===== src/rtl/alu_pkg.sv =====
// Shared types for the ALU writeback slice: data width, ALU op encoding and the
// result-queue entry layout.
package alu_pkg;

  localparam int unsigned DATA_W = 8;
  // Queue entries carry a fixed-width destination; NREG must not exceed 2**DEST_W.
  localparam int unsigned DEST_W = 4;

  typedef enum logic [2:0] {
    OpAdd = 3'b000,
    OpSub = 3'b001,
    OpAnd = 3'b010,
    OpXor = 3'b011
  } alu_op_e;

  typedef struct packed {
    logic [DATA_W-1:0] data;
    logic              zero;
    logic [DEST_W-1:0] dest;
  } wb_entry_t;

endpackage


===== src/rtl/alu_wb_queue.sv =====
// In-order result queue feeding the register file. With ALU_WB_BYPASS_EN defined it
// also offers a youngest-match lookup of queued results for two read ports.
module alu_wb_queue
  import alu_pkg::*;
#(
  parameter int unsigned QDEPTH = 2,
  localparam int unsigned CW = $clog2(QDEPTH) + 1
) (
  input  logic                clk,
  input  logic                rst_n,
  input  logic                push,
  input  wb_entry_t           push_entry,
  input  logic                pop,
  output wb_entry_t           head,
  output logic [CW-1:0]       count
`ifdef ALU_WB_BYPASS_EN
  ,
  input  logic [DEST_W-1:0]   look_addr_a,
  input  logic [DEST_W-1:0]   look_addr_b,
  output logic                hit_a,
  output logic                hit_b,
  output logic [DATA_W-1:0]   hit_data_a,
  output logic [DATA_W-1:0]   hit_data_b
`endif
);

  localparam int unsigned PW = $clog2(QDEPTH);

  wb_entry_t         mem_q [QDEPTH];
  logic [PW-1:0]     wr_ptr_q, rd_ptr_q;
  logic [CW-1:0]     count_q, count_d;

  // Payload storage needs no reset; count gates every use of it.
  always_ff @(posedge clk) begin
    if (push) mem_q[wr_ptr_q] <= push_entry;
  end

  always_comb begin
    count_d = count_q;
    unique case ({push, pop})
      2'b10:   count_d = count_q + 1'b1;
      2'b01:   count_d = count_q - 1'b1;
      default: count_d = count_q;
    endcase
  end

  // QDEPTH is a power of two, so pointers wrap by natural overflow.
  always_ff @(posedge clk or negedge rst_n) begin
    if (!rst_n) begin
      wr_ptr_q <= '0;
      rd_ptr_q <= '0;
      count_q  <= '0;
    end else begin
      if (push) wr_ptr_q <= wr_ptr_q + 1'b1;
      if (pop)  rd_ptr_q <= rd_ptr_q + 1'b1;
      count_q <= count_d;
    end
  end

  assign head  = mem_q[rd_ptr_q];
  assign count = count_q;

`ifdef ALU_WB_BYPASS_EN
  logic [PW-1:0] idx;

  // Scan oldest to youngest so the last match found is the youngest.
  always_comb begin
    idx        = '0;
    hit_a      = 1'b0;
    hit_b      = 1'b0;
    hit_data_a = '0;
    hit_data_b = '0;
    for (int unsigned i = 0; i < QDEPTH; i++) begin
      idx = rd_ptr_q + PW'(i);
      if (CW'(i) < count_q) begin
        if (mem_q[idx].dest == look_addr_a) begin
          hit_a      = 1'b1;
          hit_data_a = mem_q[idx].data;
        end
        if (mem_q[idx].dest == look_addr_b) begin
          hit_b      = 1'b1;
          hit_data_b = mem_q[idx].data;
        end
      end
    end
  end
`endif

endmodule


===== src/rtl/alu_writeback.sv =====
// ALU writeback: queues ALU results and drains them into a small register file, with
// external writes taking priority. Optional read bypass via macro ALU_WB_BYPASS_EN.
module alu_writeback
  import alu_pkg::*;
#(
  parameter int unsigned QDEPTH = 2,
  parameter int unsigned NREG   = 4,
  localparam int unsigned AW = $clog2(NREG),
  localparam int unsigned CW = $clog2(QDEPTH) + 1
) (
  input  logic              clk,
  input  logic              rst_n,
  input  logic              in_valid,
  output logic              in_ready,
  input  logic [DATA_W-1:0] in_data,
  input  logic              in_zero,
  input  logic [AW-1:0]     in_dest,
  input  logic              ext_we,
  input  logic [AW-1:0]     ext_addr,
  input  logic [DATA_W-1:0] ext_data,
  input  logic [AW-1:0]     rd_addr_a,
  input  logic [AW-1:0]     rd_addr_b,
  output logic [DATA_W-1:0] rd_data_a,
  output logic [DATA_W-1:0] rd_data_b,
  output logic              zero_flag,
  output logic [CW-1:0]     pending
);

  localparam logic [CW-1:0] QDepthC = CW'(QDEPTH);

  logic [DATA_W-1:0] regs_q [NREG];
  logic              zero_flag_q;
  logic              push, drain;
  wb_entry_t         push_entry, head;
  logic [CW-1:0]     count;

  // Ready depends only on the registered count, never on in_valid.
  assign in_ready   = (count < QDepthC);
  assign push       = in_valid && in_ready;
  assign drain      = (count != '0) && !ext_we;
  assign push_entry = '{data: in_data, zero: in_zero, dest: DEST_W'(in_dest)};

`ifdef ALU_WB_BYPASS_EN
  logic              hit_a, hit_b;
  logic [DATA_W-1:0] hit_data_a, hit_data_b;
`endif

  alu_wb_queue #(
    .QDEPTH (QDEPTH)
  ) u_queue (
    .clk        (clk),
    .rst_n      (rst_n),
    .push       (push),
    .push_entry (push_entry),
    .pop        (drain),
    .head       (head),
    .count      (count)
`ifdef ALU_WB_BYPASS_EN
    ,
    .look_addr_a (DEST_W'(rd_addr_a)),
    .look_addr_b (DEST_W'(rd_addr_b)),
    .hit_a       (hit_a),
    .hit_b       (hit_b),
    .hit_data_a  (hit_data_a),
    .hit_data_b  (hit_data_b)
`endif
  );

  always_ff @(posedge clk or negedge rst_n) begin
    if (!rst_n) begin
      for (int unsigned r = 0; r < NREG; r++) regs_q[r] <= '0;
      zero_flag_q <= 1'b0;
    end else if (ext_we) begin
      regs_q[ext_addr] <= ext_data;
    end else if (drain) begin
      for (int unsigned r = 0; r < NREG; r++) begin
        if (head.dest == DEST_W'(r)) regs_q[r] <= head.data;
      end
      zero_flag_q <= head.zero;
    end
  end

`ifdef ALU_WB_BYPASS_EN
  assign rd_data_a = hit_a ? hit_data_a : regs_q[rd_addr_a];
  assign rd_data_b = hit_b ? hit_data_b : regs_q[rd_addr_b];
`else
  assign rd_data_a = regs_q[rd_addr_a];
  assign rd_data_b = regs_q[rd_addr_b];
`endif

  assign zero_flag = zero_flag_q;
  assign pending   = count;

endmodule


===== config.mk =====
export PLATFORM = ihp-sg13g2
export DESIGN_NAME = alu_writeback
export DESIGN_NICKNAME = d
export VERILOG_FILES = /design/src/rtl/alu_pkg.sv /design/src/rtl/alu_wb_queue.sv /design/src/rtl/alu_writeback.sv
export SDC_FILE = /design/constraint.sdc
export NUM_CORES = 1
export LEC_CHECK = 0
export BUFFER_PORTS_ARGS = -buffer_cell sg13g2_buf_2
export CORE_ASPECT_RATIO = 0.8
export CORE_MARGIN = 25
export CORE_UTILIZATION = 60
export CTS_CLUSTER_SIZE = 5
export DETAILED_ROUTE_END_ITERATION = 10
export GPL_ROUTABILITY_DRIVEN = 0
export PLACE_DENSITY = 0.83
export REMOVE_ABC_BUFFERS = 1
export SETUP_SLACK_MARGIN = 0.02
export SKIP_CTS_REPAIR_TIMING = 1
export SLEW_MARGIN = 20
export SYNTH_ARGS = -nofsm -noshare
export SYNTH_HDL_FRONTEND = slang
export SYNTH_SLANG_ARGS = --single-unit
export TNS_END_PERCENT = 1

===== constraint.sdc =====
create_clock -name clk -period 2.4 [get_ports clk]
set_clock_uncertainty 0.05 [all_clocks]
set_input_delay 0.24 -clock clk [delete_from_list [all_inputs] [get_ports clk]]
set_output_delay 0.24 -clock clk [all_outputs]
set_load 0.01 [all_outputs]

Word level (Yosys, flattened, before mapping):

Memories as Yosys holds them, arrays and structs flattened.
Cells that the tools add are included.

* logic and storage cells: 62
* RAM bits: 22
* output and inout port bits: 20
* register bits: 37
* memories: 1
* bits of input ports: 29

* equal/unequal tests: 5
* muxes and demuxes: 18
* reduce and logical (&&, ||, !) cells: 17
* magnitude comparators: 5
* bitwise gates (word level): 4
* add/subtract/negate cells: 4

Memories
* u_queue.mem_q: words 2, width 11, rd ports 1, clocked after memory_dff 0, wr ports 1, RTL line alu_wb_queue.sv:29 `wb_entry_t mem_q [QDEPTH];`

Operators with widths (number)
* $mux W8: 9
* $mux W32: 2
* $bmux W8 S2: 2
* $bwmux W32: 1
* $demux W8 S2: 1
* $reduce_bool A2 Y1: 7
* $reduce_and A2 Y1: 5
* $ge A3 B3 Y1 const B: 3
* $not A2 Y3: 3
* $eq A4 B2 Y1 const B: 2
* $eq A4 B1 Y1 const B: 1
* $logic_not A4 Y1: 1
* $pmux W2 S2: 1
* $logic_and A1 B1 Y1: 3
* $lt A3 B1 Y1 const B: 1
* $add A1 B1 Y1 const B: 2
* $add A2 B1 Y2 const B: 1
* $eq A2 B1 Y1 const B: 1
* $eq A2 B2 Y1 const B: 1
* $lt A2 B2 Y1 const B: 1
* $mux W1: 2
* $sub A2 B1 Y2 const B: 1
* $logic_not A1 Y1: 1
* $not A1 Y1: 1

Logic depth before layout (Yosys ltp):

Gate-level depths: netlist of run 1.

* depth after elaboration: 7
* gate-level depth with buffers: 6
* gate-level depth less buffers: 4

Hierarchy:

Synthesis of run 1 repeated with hierarchy kept, for this count alone.

* cell total of the unflattened synthesis: 284
* area, all modules: 6166.6 sq um

By module, submodules not included
* alu_writeback: instances 1, area an instance 3791.6 sq um, sequential area each 1616.6 sq um, cells each 200
* alu_wb_queue: instances 1, area an instance 2375.0 sq um, sequential area each 1469.7 sq um, cells each 84

Worst setup path before layout of run 1:

OpenSTA, ideal clock, no wires.

* path kind: input port to flip-flop
* from: in ext_addr[1]
* to: reg regs_q[16] (netlist name)
* buffers on the path: 2
* cell stages on the path: 6
* library setup time: 0.122 ns
* arrival time: 0.846 ns
* required time: 2.228 ns
* slack: 1.382 ns
* path through: nand2b_1 -> buf_2 -> or2_1 -> o21ai_1 -> buf_4 -> mux2_1

* cells in the longest elaborated chain, start to end: 7
* elaborated cells between the ends (all ways): 8
* classes of those cells: order compare (2); mux (4); bitwise (1); reduce/logical (1)

RTL lines
* from (decl): RTL line alu_writeback.sv:19 `input logic [AW-1:0] ext_addr,`
* $not A2 Y3 (implied by the code) (*): RTL line alu_writeback.sv:74 `regs_q[ext_addr] <= ext_data;`
* $ge A3 B3 Y1 (implied by the code) / $lt A3 B1 Y1 (equally long branches): RTL line alu_writeback.sv:74
* $logic_and A1 B1 Y1 (implied by the code): RTL line alu_writeback.sv:74
* $mux W8 (implied by the code): RTL line alu_writeback.sv:74
* $demux W8 S2 (*): RTL line alu_writeback.sv:74
* $bwmux W32 (*): RTL line alu_writeback.sv:74
* $mux W32 (*): RTL line alu_writeback.sv:73 `end else if (ext_we) begin`
* to (signal, indexed assignment): RTL line alu_writeback.sv:74
* to (signal, indexed assignment): RTL line alu_writeback.sv:77 `if (head.dest == DEST_W'(r)) regs_q[r] <= head.data;`
* to (decl): RTL line alu_writeback.sv:31 `logic [DATA_W-1:0] regs_q [NREG];`

Mark *: on every way between the ends. The rest lies on a longest branch, timed or not.
A chain may end at the register's enable or synchronous reset.

Final worst setup path of run 1:

* from: reg u_queue.rd_ptr_q
* to: reg regs_q[23] (netlist name)

* cells in the longest elaborated chain, start to end: 4
* elaborated cells between the ends (all ways): 7
* classes of those cells: eq/ne (1); mux (3); reduce/logical (2); memory (1)

RTL lines
* from (decl): RTL line alu_wb_queue.sv:30 `logic [PW-1:0] wr_ptr_q, rd_ptr_q;`
* from (signal assigned): RTL line alu_wb_queue.sv:55 `if (pop) rd_ptr_q <= rd_ptr_q + 1'b1;`
* $mem_v2 Z2 W11 (*)
* $eq A4 B1 Y1 / $mux W8 (equally long branches): RTL line alu_writeback.sv:77
* $reduce_bool A2 Y1 (no source line) / $mux W32 (equally long branches)
* $reduce_and A2 Y1 (no source line) / $mux W32 (equally long branches)

Mark *: on every way between the ends. The rest lies on a longest branch, timed or not. The select of a mux whose other input is x is not followed.

==> results.sh, run 1 <==
export IMPL_arrival_ns=1.64
export IMPL_critPathSlowestCell="o21ai_1"
export IMPL_syn_inst=238
export IMPL_crit_chain="mux2_2 > nand3_1 > o21ai_1 > mux2_1"
export IMPL_port_buffers=48
export IMPL_drive_above_1_share=0.206
export IMPL_worst_pin_slew_ns=0.630
export IMPL_start_util=0.627
export IMPL_ys_seq_area_frac=0.518
export IMPL_viasPerCell=6.30
export IMPL_crit_family="compound AO/OA/AOI/OAI gates"
export IMPL_wl_mm=10.2
export IMPL_dpl_hpwl_mm=7.73
export IMPL_yosys_register_bits=59
export IMPL_placed_cell_area_um2=6090
export IMPL_min_path_type="primary input to asynchronous set/reset pin"
export IMPL_violations="max-fanout violations"
export IMPL_boundaryPins=49
export IMPL_clock_sinks=59
export IMPL_synth_area_um2=5580
export IMPL_drv_slew=0
export IMPL_synth_most_common_cell="mux2_1"
export IMPL_max_cap_violations=0
export IMPL_yosys_area_top_type="dfrbpq_1"
export IMPL_yosysTopAreaCellShare=0.518
export IMPL_period_minus_slack_ns=1.48
export IMPL_synthTopCellsByArea="dfrbpq_1, mux2_1, mux4_1"
export IMPL_crit_type="flip-flop to flip-flop"
export IMPL_clk_pin_slew_ns=0.03
export IMPL_diodes=0
export IMPL_drc=0
export IMPL_crit_buf_inv=0
export IMPL_end_kind="flip-flop"
export IMPL_nets=352
export IMPL_drtPass1Iterations=4
export IMPL_synth_cell_types=20
export IMPL_leakagePower_nw=199
export IMPL_peakVddDrop_uv=4360
export IMPL_setup_violations=0
export IMPL_fmax_mhz=675
export IMPL_die_w_um=158
export IMPL_die_y_um=136
export IMPL_design_power_total_mw=4.02
export IMPL_powerDensity_nw_per_um2=617
export IMPL_via_count=2053
export IMPL_grt_pass1_wl_mm=15.2
export IMPL_numCtsBuffers=17
export IMPL_synth_common_cells="mux2_1, dfrbpq_1, o21ai_1"
export IMPL_rows=22
export IMPL_fin_area_um2=6510
export IMPL_start_kind="flip-flop"
export IMPL_cts_tree="done"
export IMPL_overflow=0
export IMPL_crit_fanout=8
export IMPL_maxSlewHeadroom=0.749
export IMPL_tap_cells=0
export IMPL_whs_ns=0.0573
export IMPL_antenna_found_initial=0
export IMPL_cts_root_buf="buf_4"
export IMPL_htreeDepth=4
export IMPL_yosys_warnings=1
export IMPL_drt_iter0_drc=111
export IMPL_wire_per_inst_um=31.2
export IMPL_dieArea_um2=21500
export IMPL_grt_pass1_vias=2228
export IMPL_syn_avg_cell_area_um2=23.4
export IMPL_timing_setup_tns_ns=0
export IMPL_cp_required_ns=2.56
export IMPL_hold_violations=0
export IMPL_clock_path_buffers=2
export IMPL_status="finished, violations left"
export IMPL_clk_latency_ns=0.33
export IMPL_drv_fanout=1
export IMPL_areaGrowthSynthToFinish_pct=16.7
export IMPL_coreArea_um2=8900
export IMPL_post_route_period_util=0.618
export IMPL_synthFlopType="dfrbpq_1"
export IMPL_grt_util_all_layers=0.0666
export IMPL_grt_max_degree=17
export IMPL_slowest_delay_ns=0.53
export IMPL_grt_setup_unrepaired="no"
export IMPL_ant_nets=0
==> routing by layer <==
metal | part of all wire | GRT usage | routed length [µm]
Metal5 | 0.0025 | 0 | 25
Metal4 | 0.017 | 0 | 170
Metal3 | 0.47 | 0.115 | 4760
Metal2 | 0.51 | 0.156 | 5210
==> flip-flops by register name (all words and copies together) (netlist names) <==
name,cells
u_queue.wr_ptr_q,1
regs_q,32
u_queue.rd_ptr_q,1
u_queue.mem_q,22
zero_flag,1
u_queue.count,2
==> path summary, 6_finish.rpt <==
| path | from | end | slack [ns] | depth (start not counted) |
|---|---|---|---|---|
| setup / recovery | u_queue.rd_ptr_q | regs_q[23] | 0.92 | 4 |
| hold / removal | rst_n | regs_q[6] | 0.06 | 1 |
| setup reg to reg | u_queue.rd_ptr_q | regs_q[23] | 0.92 | 4 |
| hold reg to reg | u_queue.wr_ptr_q | u_queue.wr_ptr_q | 0.25 | 1 |
| max in group asynchronous | rst_n | regs_q[29] | 1.69 | 3 |
| min in group clk | in_data[2] | u_queue.mem_q[1][5] | 0.06 | 2 |
==> worst register-to-register path: stages (launching register included) <==
cell and delay, ns:
dfrbpq_1 0.23, mux2_2 0.18, nand3_1 0.11, o21ai_1 0.53, mux2_1 0.27
==> cells in the final DEF, fill, tap and decap left out <==
master	count
nand2_1	18
a22oi_1	2
tiehi	22
a21o_1	3
inv_1	10
nor3_2	1
nor2_1	3
xnor2_1	2
or2_1	3
buf_1	13
mux4_1	16
o21ai_1	36
buf_2	48
dfrbpq_1	59
nand2b_1	3
nand3_1	4
mux2_2	1
buf_4	1
buf_8	16
mux2_1	65
==> metrics by stage <==
step / std cells / worst slack, ns / utilization
floorplan: 243 / 1.02 / -
global placement: 304 / 0.945 / 0.684
detailed placement: 304 / 0.860 / 0.684
CTS: 326 / 0.920 / 0.731
global route: 326 / 0.848 / 0.731
finish: 326 / 0.918 / 0.731
==> kinds of logic after synthesis <==
group	share of synthesized area
mux	0.324
flops	0.518
compound gates	0.0693
simple gates	0.0465
buf+inv	0.0351
xor+xnor	0.00521
other cells	0.00130
==> final cells by class <==
type                    instances  area (µm²)
flip-flops and latches         59        2890
multi-input cells             157        2480
tie cells                      22         160
clock inverters                 5        27.2
inverters                       5        27.2
repair buffers                 61         530
fillers                       376        2390
clock buffers                  17         392
==> power breakdown <==
group          switching [mW]  internal [mW]
clock network           0.283          0.507
registers               0.202           1.95
logic                   0.422          0.655
total                   0.907           3.11
Power figures use the tool's default switching activity.
==> inputs of run 2 (changes only) <==
--- a/config.mk
+++ b/config.mk
@@ -5,14 +5,15 @@
 export SDC_FILE = /design/constraint.sdc
 export NUM_CORES = 1
 export LEC_CHECK = 0
+export ABC_AREA = 1
 export BUFFER_PORTS_ARGS = -buffer_cell sg13g2_buf_2
 export CORE_ASPECT_RATIO = 0.8
 export CORE_MARGIN = 25
-export CORE_UTILIZATION = 60
+export CORE_UTILIZATION = 58
 export CTS_CLUSTER_SIZE = 5
 export DETAILED_ROUTE_END_ITERATION = 10
 export GPL_ROUTABILITY_DRIVEN = 0
-export PLACE_DENSITY = 0.83
+export PLACE_DENSITY = 0.8
 export REMOVE_ABC_BUFFERS = 1
 export SETUP_SLACK_MARGIN = 0.02
 export SKIP_CTS_REPAIR_TIMING = 1
==> constraint.sdc (replaced) <==
create_clock -name clk -period 1.4 [get_ports clk]
set_clock_uncertainty 0.05 [all_clocks]
set_input_delay 0.14 -clock clk [delete_from_list [all_inputs] [get_ports clk]]
set_output_delay 0.14 -clock clk [all_outputs]
set_load 0.01 [all_outputs]
==> results.sh, run 2 <==
export IMPL_status="finished, violations left"
export IMPL_violations="max-fanout violations"
export IMPL_yosys_warnings=1
export IMPL_peakVddDrop_uv=15500
export IMPL_r2r_start="u_queue.rd_ptr_q"
export IMPL_drc=0
export IMPL_layout_commonest_cell="nand2_1"
export IMPL_grt_pass1_wl_mm=20.7
export IMPL_period_minus_slack_ns=1.16
export IMPL_grt_setup_unrepaired="no"
export IMPL_clock_path_buffers=2
export IMPL_arrival_ns=1.32
export IMPL_diodes=0
export IMPL_rows=23
export IMPL_min_path_type="primary input to asynchronous set/reset pin"
export IMPL_areaGrowthSynthToFinish_pct=19.8
export IMPL_tap_cells=0
export IMPL_synthMuxAreaShare=0
export IMPL_grt_pass1_vias=3333
export IMPL_timing_setup_tns_ns=0
export IMPL_cts_root_buf="buf_4"
export IMPL_wl_mm=13.5
export IMPL_fillCellCount=467
export IMPL_yosys_area_share_simple=0.286
export IMPL_grt_util_all_layers=0.0790
export IMPL_multi_input_area_um2=2780
export IMPL_drv_fanout=1
export IMPL_end_kind="flip-flop"
export IMPL_yosys_area_top_type="dfrbpq_1"
export IMPL_crit_type="flip-flop to flip-flop"
export IMPL_yosysTopAreaCellShare=0.475
export IMPL_dieArea_um2=23300
export IMPL_crit_fanout=8
export IMPL_cts_tree="done"
export IMPL_coreArea_um2=9890
export IMPL_antenna_found_initial=0
export IMPL_synth_compound_area_frac=0.162
export IMPL_dr_wl_metal3_mm=6.66
export IMPL_synth_common_cells="nand2_1, dfrbpq_1, o21ai_1"
export IMPL_final_cell_mix="nand2_1, dfrbpq_1, o21ai_1, buf_2, nand3_1"
export IMPL_maxSlewHeadroom=0.885
export IMPL_grt_max_degree=17
export IMPL_numCtsBuffers=17
export IMPL_nets=576
export IMPL_hold_violations=0
export IMPL_max_cap_violations=0
export IMPL_synthFlopType="dfrbpq_1"
export IMPL_dr_wl_metal4_um=535
export IMPL_synth_comb_area_leader="simple AND/OR/NAND/NOR gates"
export IMPL_drv_slew=0
export IMPL_cp_required_ns=1.56
export IMPL_fmax_mhz=861
export IMPL_leakagePower_nw=209
export IMPL_die_w_um=164
export IMPL_via_count=3364
export IMPL_ant_nets=0
export IMPL_synth_xor_area_share=0.00955
export IMPL_dpl_hpwl_mm=10.8
export IMPL_placed_cell_area_um2=6670
export IMPL_powerDensity_nw_per_um2=937
export IMPL_synth_area_um2=6080
export IMPL_area_sequential_um2=2890
export IMPL_synth_most_common_cell="nand2_1"
export IMPL_port_buffers=48
export IMPL_synthTopCellsByArea="dfrbpq_1, nand2_1, o21ai_1"
export IMPL_htreeDepth=4
export IMPL_crit_start="u_queue.rd_ptr_q"
export IMPL_viasPerCell=6.12
export IMPL_drt_iter0_drc=222
export IMPL_largest_reg_flops=32
export IMPL_syn_inst=435
export IMPL_yosys_register_bits=59
export IMPL_ys_seq_area_frac=0.475
export IMPL_metal2_length_mm=6.20
export IMPL_syn_avg_cell_area_um2=14.0
export IMPL_clk_pin_slew_ns=0.03
export IMPL_clk_latency_ns=0.32
export IMPL_start_util=0.615
export IMPL_start_kind="flip-flop"
export IMPL_wire_per_inst_um=24.5
export IMPL_die_y_um=142
export IMPL_synth_cell_types=19
export IMPL_post_route_period_util=0.830
export IMPL_top_register="regs_q"
export IMPL_clock_sinks=59
export IMPL_drtPass1Iterations=4
export IMPL_fin_area_um2=7280
export IMPL_setup_violations=0
export IMPL_worst_pin_slew_ns=0.289
export IMPL_drive_above_1_share=0.142
export IMPL_boundaryPins=49
export IMPL_overflow=0
==> run 2: cell count changes after synthesis, moves of 7 or more <==
cell	change
a21oi_1	+33
a22oi_1	+15
inv_1	+18
mux2_1	-65
mux4_1	-16
nand2_1	+121
nand2_2	+7
nand2b_1	+16
nand3_1	+42
o21ai_1	+19
==> run 2: layout make-up <==
type	count	share of cell area
Sequential cell	59	0.397
Multi-Input combinational cell	327	0.382
Timing Repair Buffer	95	0.123
Clock buffer	17	0.0538
Tie cell	22	0.0219
Inverter	25	0.0192
Clock inverter	5	0.00374
==> run 2: worst max-delay path, stage by stage, from the launching register on <==
cell,delay [ns]
dfrbpq_1,0.25
inv_2,0.10
buf_1,0.16
nand2b_1,0.07
nand3_1,0.17
o21ai_1,0.10
nand2_1,0.10
nand2_1,0.05
==> run 2: path summary, 6_finish.rpt <==
path	end	slack, ns	cells past startpoint
worst max-delay path	regs_q[22]	0.24	7
worst min-delay path	regs_q[24]	0.01	1
worst max register to register	regs_q[22]	0.24	7
worst min register to register	u_queue.mem_q[0][9]	0.24	2
max in group asynchronous	regs_q[15]	0.83	3
min in group clk	u_queue.count[1]	0.05	3
==> run 2: cells by family after synthesis <==
kind of cell           after synthesis
buffers and inverters               48
AO/OA/AOI/OAI                      105
other                                1
flip-flops                          59
AND/OR/NAND/NOR                    218
XOR/XNOR                             4
==> run 2: per-stage QoR <==
step | util | total power [mW] | hold slack [ns] | instances | setup slack, ns
after floorplan | - | 4.73 | 0.187 | 433 | 0.287
after global placement | 0.674 | 5.37 | 0.225 | 516 | 0.308
after detailed placement | 0.674 | 5.44 | 0.231 | 516 | 0.283
after CTS | 0.716 | 6.80 | -0.0584 | 538 | 0.262
after global routing | 0.736 | 7.20 | 0.000739 | 550 | 0.152
final | 0.736 | 6.82 | 0.0103 | 550 | 0.239
==> run 2: power by group <==
part,switching [mW],internal [mW]
combinational,0.997,0.710
sequential,0.415,3.35
clock,0.476,0.869
==> run 2: per-layer routing <==
metal	global-route usage	vias to the layer above	part of all wire
Metal1	-	1702	-
Metal2	0.176	1537	0.46
Metal3	0.141	121	0.50
Metal4	0.000785	4	0.040
Metal5	0.00109	-	0.0045
==> inputs of run 3 (changes only) <==
==> constraint.sdc (replaced) <==
create_clock -name clk -period 1.1 [get_ports clk]
set_clock_uncertainty 0.05 [all_clocks]
set_input_delay 0.11 -clock clk [delete_from_list [all_inputs] [get_ports clk]]
set_output_delay 0.11 -clock clk [all_outputs]
set_load 0.01 [all_outputs]
==> results.sh, run 3 (synthesis gave the netlist of run 2 again) <==
export IMPL_hold_violations=0
export IMPL_htreeDepth=4
export IMPL_area_sequential_um2=2890
export IMPL_clk_latency_ns=0.33
export IMPL_design_power_total_mw=8.93
export IMPL_drc=0
export IMPL_drtPass1Iterations=4
export IMPL_maxSlewHeadroom=0.900
export IMPL_clock_path_buffers=2
export IMPL_period_minus_slack_ns=1.05
export IMPL_dpl_hpwl_mm=11.0
export IMPL_crit_type="flip-flop to flip-flop"
export IMPL_worst_r2r_setup_slack_ns=0.05
export IMPL_start_kind="flip-flop"
export IMPL_leakagePower_nw=199
export IMPL_dieArea_um2=23300
export IMPL_whs_ns=0.0190
export IMPL_cts_tree="done"
export IMPL_violations="max-fanout violations"
export IMPL_areaGrowthSynthToFinish_pct=23.4
export IMPL_arrival_ns=1.21
export IMPL_drv_fanout=1
export IMPL_grt_pass1_vias=3297
export IMPL_port_buffers=48
export IMPL_clk_pin_slew_ns=0.03
export IMPL_top_register="regs_q"
export IMPL_setup_violations=0
export IMPL_via_count=3422
export IMPL_powerDensity_nw_per_um2=1190
export IMPL_drive_above_1_share=0.183
export IMPL_end_kind="flip-flop"
export IMPL_post_route_period_util=0.959
export IMPL_drv_slew=0
export IMPL_grt_pass1_wl_mm=21.0
export IMPL_cts_root_buf="buf_4"
export IMPL_fillCellCount=452
export IMPL_status="finished, violations left"
export IMPL_dp_cells=523
export IMPL_start_util=0.615
export IMPL_layout_commonest_cell="nand2_1"
export IMPL_placed_cell_area_um2=6740
export IMPL_multi_input_area_um2=2800
export IMPL_wire_per_inst_um=25.2
export IMPL_final_cell_mix="nand2_1, dfrbpq_1, buf_2, o21ai_1, nand3_1"
export IMPL_viasPerCell=6.07
export IMPL_drt_iter0_drc=253
export IMPL_peakVddDrop_uv=17300
export IMPL_worst_pin_slew_ns=0.251
export IMPL_antenna_found_initial=0
export IMPL_die_y_um=142
export IMPL_finalNonFillerCells=564
export IMPL_nets=590
export IMPL_cp_required_ns=1.26
export IMPL_numCtsBuffers=17
export IMPL_clock_sinks=59
export IMPL_pre_cts_slack_ns=-0.0263
export IMPL_grt_util_all_layers=0.0813
export IMPL_rows=23
export IMPL_fin_area_um2=7500
export IMPL_die_w_um=164
export IMPL_layout_setup_ws_ns=0.0455
export IMPL_largest_reg_flops=32
export IMPL_wl_mm=14.2
export IMPL_boundaryPins=49
export IMPL_grt_max_degree=17
export IMPL_max_cap_violations=0
export IMPL_grt_setup_unrepaired="yes"
export IMPL_diodes=0
export IMPL_coreArea_um2=9890
export IMPL_crit_fanout=8
export IMPL_ant_nets=0
export IMPL_overflow=0
export IMPL_tap_cells=0
export IMPL_min_path_type="primary input to flip-flop"
export IMPL_fmax_mhz=948
-- run 3: cell type report --
type	count	area share
clock buffers	17	0.0522
clock inverters	5	0.00363
inverters	25	0.0191
multi-input cells	327	0.373
flip-flops and latches	59	0.386
tie cells	22	0.0213
repair buffers	109	0.145
-- run 3: where the power goes --
| part | internal (mW) | total, mW | switching [mW] |
|---|---|---|---|
| combinational | 1.06 | 2.42 | 1.36 |
| clock | 1.11 | 1.72 | 0.614 |
| sequential | 4.28 | 4.79 | 0.511 |
-- run 3: worst paths after layout --
| kind | cells after the start | from | end |
|---|---|---|---|
| worst min-delay path | 3 | ext_we | u_queue.rd_ptr_q |
| max in group asynchronous | 3 | rst_n | u_queue.count[1] |
| min in group asynchronous | 2 | rst_n | regs_q[29] |
| worst min register to register | 2 | u_queue.mem_q[1][8] | u_queue.mem_q[1][8] |
| worst max register to register | 6 | u_queue.count[1] | regs_q[15] |
| worst max-delay path | 6 | u_queue.count[1] | regs_q[15] |
-- run 3: metal layers --
metal,routed length (µm),GRT usage,vias up
Metal1,-,-,1723
Metal2,6590,0.185,1568
Metal5,4,0,-
Metal4,732,0,2
Metal3,6860,0.144,129
-- run 3: metrics by stage --
stage	util	setup TNS (ns)
floorplan	-	-0.387
global route	0.759	-0.0223
detailed placement	0.681	-0.0263
finish	0.759	0
global placement	0.681	0
CTS	0.723	-0.0949
-- run 3: critical path, cell delays in order, from the launching register on --
cell      delay, ns
dfrbpq_1       0.21
nor2_2         0.05
nor2_2         0.12
nand3_1        0.19
nand2_2        0.17
nand2_1        0.09
nand2_1        0.05
